[config.mk]
export PLATFORM = asap7
export DESIGN_NAME = combo_lock_ctrl
export DESIGN_NICKNAME = d
export VERILOG_FILES = /design/src/rtl/combo_lock_ctrl.sv
export SDC_FILE = /design/constraint.sdc
export NUM_CORES = 1
export LEC_CHECK = 0
export BUFFER_PORTS_ARGS = -buffer_cell BUFx2_ASAP7_75t_R
export CORE_UTILIZATION = 46
export CORNER = TC
export DETAILED_ROUTE_END_ITERATION = 16
export PLACE_DENSITY = 0.77
export SLEW_MARGIN = 20
export SYNTH_ARGS = -nofsm -noshare
export SYNTH_HDL_FRONTEND = slang
export SYNTH_SLANG_ARGS = --single-unit
[constraint.sdc]
# times in ps, capacitances in fF
create_clock -name clk -period 390 [get_ports clk]
set_input_delay 19.5 -clock clk [delete_from_list [all_inputs] [get_ports clk]]
set_output_delay 19.5 -clock clk [all_outputs]
set_load 2 [all_outputs]
[src/rtl/combo_lock_ctrl.sv]
// combo_lock_ctrl: hex-digit combination lock controller with entry, alarm and
//   password-change states; optional auto-relock selected by macro LOCK_TIMEOUT_EN.
// Latency: zero extra cycles -- the edge that samples the final digit also updates state.
// Backpressure: none; all inputs are single-cycle pulses consumed on the edge they appear.
//
// Ports:
//   clk        in   single clock, rising edge
//   resetn     in   asynchronous active-low reset
//   digit[3:0] in   hex digit, sampled only when enter=1
//   enter      in   pulse: accept digit
//   lock       in   pulse: relock / abort entry (highest priority)
//   set_pw     in   pulse: start new-password entry from OPEN
//   alarm_clr  in   pulse: leave ALARM
//   state[2:0] out  registered state code (LOCKED=000 ENTRY=001 ALARM=010 NEWPW=011 OPEN=100)
//   fail_cnt   out  registered consecutive wrong-code count, saturating at MAX_FAIL
//   unlocked   out  registered, high only in OPEN
//
// Option: define LOCK_TIMEOUT_EN to build the OPEN-state relock counter (TIMEOUT_CYC cycles).

module combo_lock_ctrl #(
  parameter int          DIGITS      = 4,
  parameter int          MAX_FAIL    = 3,
  parameter logic [31:0] RESET_CODE  = 32'h0000_1234,
  parameter int          TIMEOUT_CYC = 50_000_000
) (
  input  logic       clk,
  input  logic       resetn,
  input  logic [3:0] digit,
  input  logic       enter,
  input  logic       lock,
  input  logic       set_pw,
  input  logic       alarm_clr,
  output logic [2:0] state,
  output logic [1:0] fail_cnt,
  output logic       unlocked
);

  localparam int         CW       = 4 * DIGITS;
  localparam logic [2:0] LAST_IDX = 3'(DIGITS - 1);
  localparam logic [1:0] MAX_F    = 2'(MAX_FAIL);

  // Elaboration-time parameter legality checks.
  if (DIGITS < 2 || DIGITS > 8) begin : g_bad_digits
    $error("combo_lock_ctrl: DIGITS out of range 2..8");
  end
  if (MAX_FAIL < 1 || MAX_FAIL > 3) begin : g_bad_max_fail
    $error("combo_lock_ctrl: MAX_FAIL out of range 1..3");
  end
  if (TIMEOUT_CYC < 1) begin : g_bad_timeout
    $error("combo_lock_ctrl: TIMEOUT_CYC must be at least 1");
  end

  typedef enum logic [2:0] {
    ST_LOCKED = 3'b000,
    ST_ENTRY  = 3'b001,
    ST_ALARM  = 3'b010,
    ST_NEWPW  = 3'b011,
    ST_OPEN   = 3'b100
  } state_e;

  state_e          state_q, state_d;
  logic [1:0]      fail_q, fail_d;
  logic            unlocked_q, unlocked_d;
  logic [2:0]      idx_q, idx_d;
  logic [CW-1:0]   entry_q, entry_d;
  logic [CW-1:0]   code_q, code_d;

`ifdef LOCK_TIMEOUT_EN
  localparam int        TW       = (TIMEOUT_CYC > 1) ? $clog2(TIMEOUT_CYC) : 1;
  localparam logic [TW-1:0] TMO_LAST = TW'(TIMEOUT_CYC - 1);
  logic [TW-1:0] tmo_q, tmo_d;
`endif

  // Digits shift in at the LSB so digit 0 ends up in the top nibble, matching
  // the stored-code layout; the final digit is compared straight from the input.
  logic [CW-1:0] entry_shift;
  logic [1:0]    fail_inc;
  logic          enter_ok;

  assign entry_shift = {entry_q[CW-5:0], digit};
  assign fail_inc    = (fail_q == MAX_F) ? fail_q : fail_q + 2'd1;
  // lock and set_pw both outrank enter, so either one suppresses the digit.
  assign enter_ok    = enter & ~lock & ~set_pw;

  always_comb begin
    state_d = state_q;
    fail_d  = fail_q;
    idx_d   = idx_q;
    entry_d = entry_q;
    code_d  = code_q;
`ifdef LOCK_TIMEOUT_EN
    // Zero unless we stay in OPEN, so every entry into OPEN starts from 0.
    tmo_d   = '0;
`endif

    case (state_q)
      ST_LOCKED: begin
        if (enter_ok) begin
          entry_d = {{(CW-4){1'b0}}, digit};
          idx_d   = 3'd1;
          state_d = ST_ENTRY;
        end
      end

      ST_ENTRY: begin
        if (lock) begin
          entry_d = '0;
          idx_d   = 3'd0;
          state_d = ST_LOCKED;
        end else if (enter_ok) begin
          if (idx_q == LAST_IDX) begin
            entry_d = '0;
            idx_d   = 3'd0;
            if (entry_shift == code_q) begin
              fail_d  = 2'd0;
              state_d = ST_OPEN;
            end else begin
              fail_d  = fail_inc;
              state_d = (fail_inc == MAX_F) ? ST_ALARM : ST_LOCKED;
            end
          end else begin
            entry_d = entry_shift;
            idx_d   = idx_q + 3'd1;
          end
        end
      end

      ST_ALARM: begin
        if (alarm_clr) begin
          fail_d  = 2'd0;
          state_d = ST_LOCKED;
        end
      end

      ST_NEWPW: begin
        if (lock) begin
          entry_d = '0;
          idx_d   = 3'd0;
          state_d = ST_LOCKED;
        end else if (enter_ok) begin
          if (idx_q == LAST_IDX) begin
            // Whole code replaced in one edge; partial entry never reaches code_q.
            code_d  = entry_shift;
            entry_d = '0;
            idx_d   = 3'd0;
            state_d = ST_OPEN;
          end else begin
            entry_d = entry_shift;
            idx_d   = idx_q + 3'd1;
          end
        end
      end

      ST_OPEN: begin
        if (lock) begin
          state_d = ST_LOCKED;
        end else if (set_pw) begin
          entry_d = '0;
          idx_d   = 3'd0;
          state_d = ST_NEWPW;
        end
`ifdef LOCK_TIMEOUT_EN
        else if (tmo_q == TMO_LAST) begin
          state_d = ST_LOCKED;
        end else begin
          tmo_d = tmo_q + 1'b1;
        end
`endif
      end

      default: begin
        // Illegal encodings recover to LOCKED with entry discarded.
        entry_d = '0;
        idx_d   = 3'd0;
        state_d = ST_LOCKED;
      end
    endcase

    unlocked_d = (state_d == ST_OPEN);
  end

  always_ff @(posedge clk or negedge resetn) begin
    if (!resetn) begin
      state_q    <= ST_LOCKED;
      fail_q     <= 2'd0;
      unlocked_q <= 1'b0;
      idx_q      <= 3'd0;
      entry_q    <= '0;
      code_q     <= RESET_CODE[CW-1:0];
    end else begin
      state_q    <= state_d;
      fail_q     <= fail_d;
      unlocked_q <= unlocked_d;
      idx_q      <= idx_d;
      entry_q    <= entry_d;
      code_q     <= code_d;
    end
  end

`ifdef LOCK_TIMEOUT_EN
  always_ff @(posedge clk or negedge resetn) begin
    if (!resetn) begin
      tmo_q <= '0;
    end else begin
      tmo_q <= tmo_d;
    end
  end
`endif

  assign state    = state_q;
  assign fail_cnt = fail_q;
  assign unlocked = unlocked_q;

endmodule

## After elaboration in Yosys (flattened, before gate mapping)

Index checks and enable logic that the tools add are counted.

| word-level totals | value |
|---|---|
| flip-flop bits (word level) | 37 |
| input bits | 10 |
| word-level logic and storage cells | 70 |

| cells by class | value |
|---|---|
| add/subtract/negate cells | 2 |
| equality and inequality tests | 17 |
| mux-type cells | 34 |
| bitwise gates (word level) | 5 |
| reductions and logical operators | 6 |

Operator list:

| operator | count |
|---|---|
| two-way mux 12 bit | 6 |
| two-way mux 3 bit | 17 |
| case mux 12 bit (4 select lines) | 1 |
| == test 16 bit | 1 |
| case mux 3 bit (5 select lines) | 1 |
| two-way mux 2 bit | 7 |
| inequality test 2 bit (second input constant) | 7 |
| case mux 3 bit (4 select lines) | 1 |
| AND reduction 5 bit | 2 |
| == test 3 x 2 -> 1 bit (second input constant) | 3 |
| == test 3 bit (second input constant) | 2 |
| == test 2 bit (second input constant) | 2 |
| case mux 2 bit (2 select lines) | 1 |
| AND reduction 4 bit | 1 |
| adder 3 x 1 -> 3 bit (second input constant) | 1 |
| == test 3 x 1 -> 1 bit (second input constant) | 1 |
| logical NOT 3 bit | 1 |
| inequality test 3 x 1 -> 1 bit (second input constant) | 1 |
| inverter 1 bit | 3 |
| adder 2 x 1 -> 2 bit (second input constant) | 1 |
| AND 1 bit | 2 |
| nonzero test 2 bit | 1 |
| OR reduction 2 bit | 1 |

## Logic depth before layout (Yosys ltp)

Gate-level depths: netlist of run 1.

| depth | value |
|---|---|
| depth in word-level cells | 10 |
| mapped depth | 7 |
| depth with buffers taken out | 5 |

## Least setup slack after synthesis of run 1

Ideal clock, no wire load.

| timing | value |
|---|---|
| path type | register to register |
| start point | register entry_q[7] |
| end point | register state_q[2], in the netlist state[2] |
| setup time | 24.7 ps |
| arrival time | 231.7 ps |
| slack | 133.5 ps |
| cell stages (with the launch flop) | 6 |
| clock period less this slack | 256.5 ps |
| cells stage by stage | DFFASRHQNx1 -> XOR2x1 -> OR4x1 -> OR5x1 -> OR3x2 -> OAI21x1 |

| between the ends | value |
|---|---|
| longest elaborated chain between the ends | 6 |

Ends and longest elaborated chain:

| what | RTL line | source |
|---|---|---|
| from (decl) | 65 | `logic [CW-1:0] entry_q, entry_d;` |
| from (signal assigned) | 195 | `entry_q <= entry_d;` |
| == test 16 bit | 114 | `if (entry_shift == code_q) begin` |
| two-way mux 3 bit | 114 |  |
| two-way mux 3 bit | 111 | `if (idx_q == LAST_IDX) begin` |
| two-way mux 3 bit | 110 | `end else if (enter_ok) begin` |
| two-way mux 3 bit | 106 | `if (lock) begin` |
| case mux 3 bit (5 select lines) | 96 | `case (state_q)` |
| net state_d[2] | 61 | `state_e state_q, state_d;` |
| to (signal assigned) | 191 | `state_q <= state_d;` |
| to (decl) | 61 |  |

The timed path passes the listed nets, and every way through them passes these cells.
A chain may end at the register's enable or synchronous reset.

## Worst setup path after layout of run 1

| timing | value |
|---|---|
| start point | register state_q[1], in the netlist state[1] |
| end point | register entry_q[4] |

| between the ends | value |
|---|---|
| longest elaborated chain between the ends | 4 |
| elaborated cells between the ends (all ways) | 13 |
| classes of those cells | eq/ne: 8; mux: 1; bitwise: 1; reduce/logical: 3 |

Ends and longest elaborated chain:

| what | RTL line |
|---|---|
| == test 3 x 2 -> 1 bit or == test 3 x 1 -> 1 bit (tied branches) | 96 |
| OR reduction 2 bit (no source line) | - |
| inequality test 3 x 1 -> 1 bit (no source line) | - |
| AND reduction 5 bit (no source line) | - |

Parallel ways exist; a longest one is shown, timed or not.

==> results of run 1 <==
timing repair:
item,in CTS,in global routing
setup buffers,0,0
gates resized for setup,0,0
endpoints found under the hold margin,43,0
hold buffers,10,0
worst max-delay path: cells and delay by family, from the launching register on:
| kind | cells | cell delay, ps |
|---|---|---|
| compound gates | 2 | 86 |
| flops | 1 | 100 |
| simple gates | 2 | 95 |
metal layers:
metal	vias up	GRT usage, %	routed length, um
M7	-	0	0
M3	75	12.8	252
M1	722	-	-
M5	0	2.43	16
M6	0	0	0
M4	22	1.84	24
M2	1093	14.1	193
power by group through the flow:
stage	Sequential [uW]	Combinational [uW]	Clock, uW
2_1_floorplan	96.6	29.1	0
3_3_place_gp	97.7	35.9	0
3_5_place_dp	97.9	36.3	0
4_1_cts	95.0	37.9	80.2
5_1_grt	95.4	39.8	83.1
6_report	95.1	37.9	78.5
worst paths after layout:
| check | slack [ps] | end | depth (start not counted) |
|---|---|---|---|
| worst max-delay path | 86 | entry_q[4] | 4 |
| worst min-delay path | 3 | code_q[2] | 3 |
| worst max register to register | 86 | entry_q[4] | 4 |
| worst min register to register | 58 | code_q[6] | 1 |
| max in group asynchronous | 303 | code_q[9] | 2 |
| min in group asynchronous | 5 | state[0] | 2 |
area by class of cell:
| class | instances | area [um2] | share of cell area [%] |
|---|---|---|---|
| Clock buffer | 8 | 0.948 | 2.72 |
| Multi-Input combinational cell | 128 | 14.6 | 41.7 |
| Tie cell | 36 | 1.57 | 4.51 |
| Timing Repair Buffer | 26 | 1.91 | 5.47 |
| Inverter | 11 | 0.569 | 1.63 |
| Tap cell | 58 | 1.69 | 4.85 |
| Sequential cell | 36 | 13.6 | 39.1 |
Yosys cell counts:
master       number  area, um2
AND2x2           15       1.31
OR5x1             1      0.117
BUFx2             3      0.219
OAI21x1          10       1.17
OA33x2            1      0.146
NOR2x2            2      0.292
OAI22x1           1      0.146
BUFx6f            1      0.146
NAND3x1           2      0.321
INVx4             1     0.0875
DFFASRHQNx1      36       13.6
NAND2x1          10      0.875
INVx2             3      0.175
XOR2x2           11       1.76
XOR2x1            1      0.175
AO31x2            1      0.233
OR4x1            12       1.22
AND4x1            3      0.306
AO21x1            8      0.700
OR2x2             2      0.175
XNOR2x2           4      0.642
OA211x2           1      0.117
AOI21x1          19       2.22
AO32x1            1      0.117
TIEHIx1           1     0.0437
AND3x4            1      0.204
AO22x2            1      0.146
BUFx3             4      0.350
OA21x2            8      0.816
AND3x1            4      0.350
NOR2x1            3      0.262
AND5x2            1      0.292
INVx1             7      0.306
OR3x1             4      0.350
OR3x2             1      0.102
metrics by stage:
step	instance area, um2	instances	worst slack, ps
floorplan	31.1	219	134
global placement	33.2	285	93.7
detailed placement	33.2	285	89.7
CTS	34.9	303	86.8
global route	34.9	303	70.0
finish	34.9	303	86.4
sequential cells by signal, summed over array words and instances (netlist names):
signal    cells
code_q       16
entry_q      12
idx_q         3
state         3
fail_cnt      2
logic make-up after synthesis:
logic type      count (synthesis)
flops                          36
simple gates                   61
compound gates                 51
buf+inv                        19
xor+xnor                       16
other cells                     1
==> flow_summary_export.csv, run 1 <==
group,metric,value,unit
status,status,"complete, no violations",
global_route,grt_pass1_wl,816,um
global_route,first_global_vias,1783,
detailed_routing,wl,487,um
clocking,cts.sinks,36,
synthesis,synth_comb_area_leader,"simple AND/OR/NAND/NOR gates",
floorplanning,die_w,10.0,um
sta,hold_viol_final,0,
synthesis,synthSimpleGateAreaFrac,20.9,%
finish,utilization,56.2,%
finish,final_cell_mix,"DFFASRHQNx1 (36), TIEHIx1 (36), BUFx2 (30)",
detailed_routing,post_drt_via_cell_ratio,6.31,
finish,diodes,0,
synthesis,synth_warnings,1,
finish,area_growth,18.2,%
synthesis,syn_inst,184,
global_route,grt_max_degree,37,
power_and_ir_drop,p_leak,0.0268,uW
clocking,htree_levels,2,
sta,relSlewSlack,45.8,%
floorplanning,start_util,47.5,%
min_path,hp-class,"in2reg",
floorplanning,die-area,100,um2
floorplanning,die_h,10.0,um
synthesis,synth_seq_cells,36,
sta,finalCritPeriodShare,77.8,%
clocking,clockBufferDepth,2,
power_and_ir_drop,seqPwrFrac,45.0,%
power_and_ir_drop,intPower,148,uW
worst_setup_path,crit_fanout,15,
synthesis,ys_seq_area_share,46.2,%
sta,tns,0,ps
finish,drive_above_1_share,35.5,%
global_route,overflow,0,
worst_setup_path,cp_cell_sequence,"NAND2x1 -> AOI21x1 -> NOR2x2 -> OAI21x1",
clocking,cts_tree,"built",
sta,whs,3.13,ps
worst_setup_path,reg2reg_from,"state[1]",
sta,rsz0062_at_grt,"false",
power_and_ir_drop,p_sw,63.6,uW
place,dp_hpwl,358,um
synthesis,avgSynthCellArea,0.161,um2
detailed_routing,drt-initial-drc-count,36,
synthesis,syn-cell-area,29.5,um2
worst_setup_path,startpoint_type,"register",
power_and_ir_drop,peakVddDrop,1.55,mV
synthesis,synth-xor-area-share,8.74,%
job,maxCapViolCount,0,
worst_setup_path,critPathCaptureType,"register",
sta,fmax,3290,MHz
worst_setup_path,critPathRequiredTime,423,ps
synthesis,synth.lib_cells_used.distinct,35,
power_and_ir_drop,totalPowerFinal,211,uW
worst_setup_path,crit_start,"state[1]",
sta,drv_slew,0,
place,gp_congestion,0.570,
synthesis,synth-compound-area-share,19.6,%
detailed_routing,num_vias,1912,
sta,clock_skew,4.78,ps
detailed_routing,drt_first_pass_iters,4,
sta,worst_slew_pin_slew,173,ps
min_path,min_from,"digit[2]",
power_and_ir_drop,swShare,30.1,%
detailed_routing,postRouteAntennaNets,0,
worst_setup_path,cpPeakStageDelay,100,ps
clocking,cts_made_buffers,5,
synthesis,synthAdderAreaFrac,0,%
floorplanning,rows,29,
worst_setup_path,cp_slowest_cell,"DFFASRHQNx1",
clocking,clk_pin_slew,34,ps
sta,period_needed,304,ps
global_route,gr-usage-all-layers,6.38,%
finish,fillers,330,
power_and_ir_drop,power_frac_clock,37.1,%
clocking,insertion_delay,53,ps
worst_setup_path,crit_type,"reg2reg",
floorplanning,io_pins,16,
sta,setup_viol,0,
detailed_routing,post_drt_wl_per_cell,1.61,um
place,portBuffers,15,
power_and_ir_drop,p_comb_share,17.9,%
power_and_ir_drop,powerDensity,6060,nW/um2
worst_setup_path,arrival,336,ps
floorplanning,core,62.2,um2
clocking,root_buffer,"BUFx2",
detailed_routing,drc,0,
finish,num-nets-final,254,
Note: power is estimated with default switching activity, not from simulation.
==> inputs of run 2 (changes only) <==
--- a/config.mk
+++ b/config.mk
@@ -9,7 +9,7 @@
 export CORE_UTILIZATION = 46
 export CORNER = TC
 export DETAILED_ROUTE_END_ITERATION = 16
-export PLACE_DENSITY = 0.77
+export PLACE_DENSITY = 0.8
 export SLEW_MARGIN = 20
 export SYNTH_ARGS = -nofsm -noshare
 export SYNTH_HDL_FRONTEND = slang
==> constraint.sdc (replaced) <==
# times in ps, capacitances in fF
create_clock -name clk -period 260 [get_ports clk]
set_input_delay 13 -clock clk [delete_from_list [all_inputs] [get_ports clk]]
set_output_delay 13 -clock clk [all_outputs]
set_load 2 [all_outputs]
==> run 2 against run 1 <==
Compared with the run above:
- critical path depth is 1 higher
- highest routed layer unchanged
- critical endpoint is now state[2]
- register-to-register slack lost 83 ps
- wire length is 12% higher
- non-clock buffer count grew 25
- total power rose by 44%
- sequential power rose by 48%
- die area stayed put
- via count up 6.2%
- worst hold slack improved by 0.47 ps
- clock-buffer cell count down 1
==> flow_summary_export.csv, run 2 (same netlist as run 1, synthesis figures left out) <==
group,metric,value,unit
place,dp_hpwl,384,um
worst_setup_path,r2r_end,"state[2]",
clocking,clockBufferDepth,2,
finish,area_growth,25.1,%
finish,final_cell_mix,"BUFx2 (37), DFFASRHQNx1 (36), TIEHIx1 (36)",
detailed_routing,drt-initial-drc-count,42,
sta,finalCritPeriodShare,98.9,%
floorplanning,core,62.2,um2
worst_setup_path,crit_path_end,"state[2]",
detailed_routing,drt_first_pass_iters,4,
detailed_routing,post_drt_via_cell_ratio,6.19,
power_and_ir_drop,p_sw,98.8,uW
worst_setup_path,rrSetupSlack,3,ps
detailed_routing,post_drt_wl_per_cell,1.66,um
clocking,insertion_delay,53,ps
power_and_ir_drop,seqPwrFrac,46.3,%
worst_setup_path,reg2reg_from,"code_q[7]",
finish,largest_register_ffs,16,
power_and_ir_drop,power_frac_clock,31.4,%
finish,utilization,59.5,%
detailed_routing,drc,0,
finish,top_regs,"code_q: 16 flops, entry_q: 12 flops",
global_route,grt_pass1_wl,876,um
place,portBuffers,15,
worst_setup_path,reg2reg_depth,5,
floorplanning,start_util,47.5,%
clocking,clk_pin_slew,36,ps
detailed_routing,postRouteAntennaNets,0,
finish,fin_area,37.0,um2
min_path,hold_path_depth,4,
global_route,use_m4,1.39,%
floorplanning,die_h,10.0,um
power_and_ir_drop,intPower,205,uW
floorplanning,rows,29,
power_and_ir_drop,totalPowerFinal,304,uW
worst_setup_path,crit_type,"reg2reg",
job,maxCapViolCount,0,
power_and_ir_drop,swShare,32.5,%
floorplanning,die-area,100,um2
worst_setup_path,startpoint_type,"register",
clocking,cts_tree,"built",
power_and_ir_drop,peakVddDrop,2.26,mV
finish,num-nets-final,279,
status,status,"complete, no violations",
sta,fmax,3890,MHz
global_route,m3_usage,14.7,%
sta,worst_slew_pin_slew,86.7,ps
detailed_routing,wl,544,um
clocking,root_buffer,"BUFx2",
detailed_routing,num_vias,2031,
worst_setup_path,arrival,291,ps
detailed_routing,wl_m3,286,um
place,gp_congestion,0.544,
finish,mostFrequentLayoutCell,"BUFx2",
worst_setup_path,crit_start,"code_q[7]",
detailed_routing,route.m4.wl,39,um
global_route,first_global_vias,1895,
place,place_area,34.4,um2
sta,relSlewSlack,72.9,%
floorplanning,die_w,10.0,um
finish,diodes,0,
worst_setup_path,critPathRequiredTime,294,ps
detailed_routing,wl_m2,201,um
global_route,grt-busiest-layer,"M2",
clocking,htree_levels,2,
sta,period_needed,257,ps
floorplanning,io_pins,16,
worst_setup_path,crit_fanout,4,
global_route,overflow,0,
sta,rsz0062_at_grt,"true",
sta,hold_viol_final,0,
worst_setup_path,critPathCaptureType,"register",
sta,clock_skew,6.06,ps
sta,setup_viol,0,
finish,largest-register,"code_q",
global_route,m2_usage,15.2,%
clocking,cts.sinks,36,
finish,drive_above_1_share,41.9,%
sta,drv_slew,0,
clocking,cts_made_buffers,5,
power_and_ir_drop,powerDensity,8220,nW/um2
global_route,gr-usage-all-layers,6.96,%
global_route,grt_max_degree,20,
min_path,hp-class,"in2reg",
power_and_ir_drop,p_comb_share,22.3,%
power_and_ir_drop,p_leak,0.0300,uW
-- run 2: worst max-delay path: stages (launching register included) --
cell         delay, ps
DFFASRHQNx1         70
XOR2x2              33
OR4x1               38
OR5x1               40
OR3x2               42
OAI21x1             15
-- run 2: per-layer routing --
layer / vias to the layer above / share of wire, %
M7: - / 0
M6: 0 / 0
M5: 0 / 2.9
M4: 20 / 7.2
M3: 99 / 53
M2: 1140 / 37
M1: 772 / -
-- run 2: layout make-up --
type	count	area, um2
clock inverter	1	0.0729
clock buffer	7	0.642
timing repair buffer	51	4.07
multi-input combinational	128	14.7
sequential	36	13.6
fill	312	25.2
tap	58	1.69
inverter	11	0.569
tie	36	1.57
-- run 2: repair_timing --
action | 4_1_cts | 5_1_grt
hold endpoints to repair | 36 | 2
endpoints found under the setup margin | 7 | 31
hold buffers | 15 | 1
setup buffers | 3 | 3
pin swaps | 6 | 10
gates cloned | 0 | 0
resized for setup | 1 | 0
-- run 2: worst min-delay path by stage --
stage | slack [ps] | startpoint | endpoint
floorplan | -14 | resetn | code_q[12]
global placement | 36 | resetn | state[0]
detailed placement | 36 | resetn | state[0]
CTS | 1 | digit[1] | entry_q[1]
global route | 1 | lock | state[1]
finish | 4 | lock | state[1]
-- run 2: through the flow --
stage               instances  hold WS (ps)  TNS, ps  setup WS [ps]
CTS                       324          1.02   -0.283         -0.283
detailed placement        298          35.8    -1.09          -1.09
floorplan                 219         -13.7        0           3.52
global route              328          1.30    -6.91          -1.84
global placement          298          36.0        0          0.923
finish                    328          3.60        0           2.93
-- run 2: power by group through the flow --
| stage | registers, uW | logic (uW) | clock network, uW |
|---|---|---|---|
| global route | 141 | 70.9 | 102 |
| finish | 141 | 67.6 | 95.4 |
| global placement | 145 | 61.4 | 0 |
| CTS | 141 | 66.1 | 96.8 |
| detailed placement | 145 | 61.8 | 0 |
| floorplan | 145 | 43.7 | 0 |
==> inputs of run 3 (changes only) <==
--- a/config.mk
+++ b/config.mk
@@ -8,6 +8,7 @@
 export BUFFER_PORTS_ARGS = -buffer_cell BUFx2_ASAP7_75t_R
 export CORE_UTILIZATION = 46
 export CORNER = TC
+export CTS_BUF_LIST = BUFx8_ASAP7_75t_R
 export DETAILED_ROUTE_END_ITERATION = 16
 export PLACE_DENSITY = 0.8
 export SLEW_MARGIN = 20
==> run 3 against run 2 <==
Compared with the run above:
- die area unchanged
- critical path type unchanged
- critical path depth unchanged
- final area down 1.9%
- total power up 9.5%
- combinational power down 4.4%
- utilization down 1.1 points
- final cell count down 4.0%
- sequential cell count unchanged
- worst setup slack worse by 0.054 ps
- clock power up 32%
- register-to-register slack about the same
==> flow_summary_export.csv, run 3 (same netlist as run 1, synthesis figures left out) <==
group,metric,value,unit
worst_setup_path,cp_top_family,"flip-flops",
sta,drv_slew,0,
power_and_ir_drop,p_leak,0.0291,uW
worst_setup_path,cp_cell_sequence,"INVx4 -> NAND2x1 -> AOI21x1 -> NOR2x2 -> AO32x1",
sta,timing.final.ws_setup,2.88,ps
floorplanning,die-area,100,um2
floorplanning,rows,29,
sta,setup_viol,0,
detailed_routing,drt-initial-drc-count,33,
power_and_ir_drop,seqPwrFrac,42.8,%
power_and_ir_drop,p_comb_share,19.4,%
worst_setup_path,cpPeakStageDelay,84,ps
sta,finalCritPeriodShare,98.9,%
finish,area_growth,22.8,%
sta,worst_slew_pin_slew,122,ps
clocking,insertion_delay,48,ps
clocking,cts_made_buffers,5,
finish,largest_register_ffs,16,
floorplanning,die_h,10.0,um
detailed_routing,drc,0,
finish,drive_above_1_share,38.5,%
clocking,cts_tree,"built",
worst_setup_path,crit_fanout,15,
global_route,gr-usage-all-layers,6.51,%
place,portBuffers,15,
place,pre_cts_ws,-1.09,ps
sta,hold_viol_final,0,
finish,fillers,321,
detailed_routing,num_vias,1979,
floorplanning,io_pins,16,
detailed_routing,drt_first_pass_iters,4,
clocking,clockBufferDepth,2,
power_and_ir_drop,power_frac_clock,37.8,%
finish,diodes,0,
power_and_ir_drop,swShare,30.3,%
worst_setup_path,cp_slowest_cell,"DFFASRHQNx1",
worst_setup_path,critPathBufInv,1,
detailed_routing,post_drt_wl_per_cell,1.62,um
global_route,overflow,0,
detailed_routing,postRouteAntennaNets,0,
power_and_ir_drop,intPower,232,uW
power_and_ir_drop,powerDensity,9170,nW/um2
sta,period_needed,257,ps
clocking,root_buffer,"BUFx8",
clocking,clk_pin_slew,15,ps
floorplanning,die_w,10.0,um
finish,final_cell_mix,"DFFASRHQNx1 (36), TIEHIx1 (36), BUFx2 (24)",
status,status,"complete, no violations",
min_path,hp-class,"in2reg",
detailed_routing,post_drt_via_cell_ratio,6.28,
place,gp_congestion,0.544,
worst_setup_path,critPathRequiredTime,291,ps
clocking,htree_levels,2,
worst_setup_path,critPathCaptureType,"register",
finish,multi_input_area,14.7,um2
sta,clock_skew,2.95,ps
worst_setup_path,crit_type,"reg2reg",
global_route,grt_pass1_wl,824,um
job,maxCapViolCount,0,
finish,largest-register,"code_q",
worst_setup_path,startpoint_type,"register",
place,dp_hpwl,384,um
finish,seq_area,13.6,um2
finish,top_regs,"code_q: 16 flops, entry_q: 12 flops",
sta,fmax,3890,MHz
worst_setup_path,arrival,288,ps
global_route,first_global_vias,1822,
clocking,postCtsSetupRepairBufs,0,
sta,rsz0062_at_grt,"true",
power_and_ir_drop,p_sw,101,uW
floorplanning,start_util,47.5,%
sta,relSlewSlack,61.9,%
clocking,cts.sinks,36,
power_and_ir_drop,peakVddDrop,3.74,mV
place,dpl.cell_count,298,
global_route,grt_max_degree,26,
floorplanning,core,62.2,um2
finish,final_cells,315,
detailed_routing,wl,510,um
finish,num-nets-final,266,
run 3: changes by cell type in the layout (fill, tap and decap cells not counted):
cell | before | now
BUFx10 | 1 | 0
INVx2 | 3 | 4
BUFx8 | 0 | 5
BUFx2 | 37 | 24
BUFx3 | 19 | 13
INVx1 | 7 | 8
run 3: routing by layer:
layer | global-route usage, % | wire length [um]
M7 | 0 | 0
M6 | 0 | 0
M5 | 2.43 | 16
M4 | 1.51 | 37
M3 | 13.4 | 265
M2 | 14.3 | 190
run 3: power by group through the flow:
stage          Sequential [uW]  Combinational, uW  Clock [uW]
3_3_place_gp               145               61.4           0
6_report                   142               64.6         126
4_1_cts                    142               64.2         127
3_5_place_dp               145               61.8           0
2_1_floorplan              145               43.7           0
5_1_grt                    143               67.6         132
run 3: layout make-up:
| cell class | instances | area share [%] |
|---|---|---|
| inverter | 11 | 1.57 |
| timing repair buffer | 38 | 8.36 |
| multi-input combinational | 128 | 40.5 |
| clock inverter | 3 | 0.483 |
| clock buffer | 5 | 2.41 |
| tap | 58 | 4.66 |
| sequential | 36 | 37.6 |
| tie | 36 | 4.34 |
run 3: worst min-delay path, stage by stage:
cell and delay, ps:
BUFx2 13, BUFx2 18, OAI22x1 9, AO31x2 14
run 3: final timing paths:
path                       startpoint         end  slack (ps)  depth (start not counted)
max in group asynchronous      resetn  entry_q[6]         170                          4
max                          state[1]    idx_q[1]           3                          5
min in group asynchronous      resetn    idx_q[2]          13                          3
max reg2reg                  state[1]    idx_q[1]           3                          5
min reg2reg                 code_q[8]   code_q[8]          60                          1
min                         alarm_clr    state[1]           5                          4
run 3: stage by stage:
step                      hold WS, ps  setup TNS, ps  area [um2]  util, %  power [uW]
after floorplan                 -13.7              0        31.1        -         189
after global placement           36.0              0        34.4     55.4         207
after detailed placement         35.8          -1.09        34.4     55.4         207
after CTS                        4.94              0        36.1     58.1         334
after global routing             4.58          -1.33        36.3     58.3         342
final                            5.47              0        36.3     58.3         333
run 3: repair_timing:
| item | 4_1_cts | 5_1_grt |
|---|---|---|
| setup endpoints to repair | 0 | 9 |
| endpoints found under the hold margin | 28 | 0 |
| resized for setup | 0 | 1 |
| hold buffers | 9 | 0 |
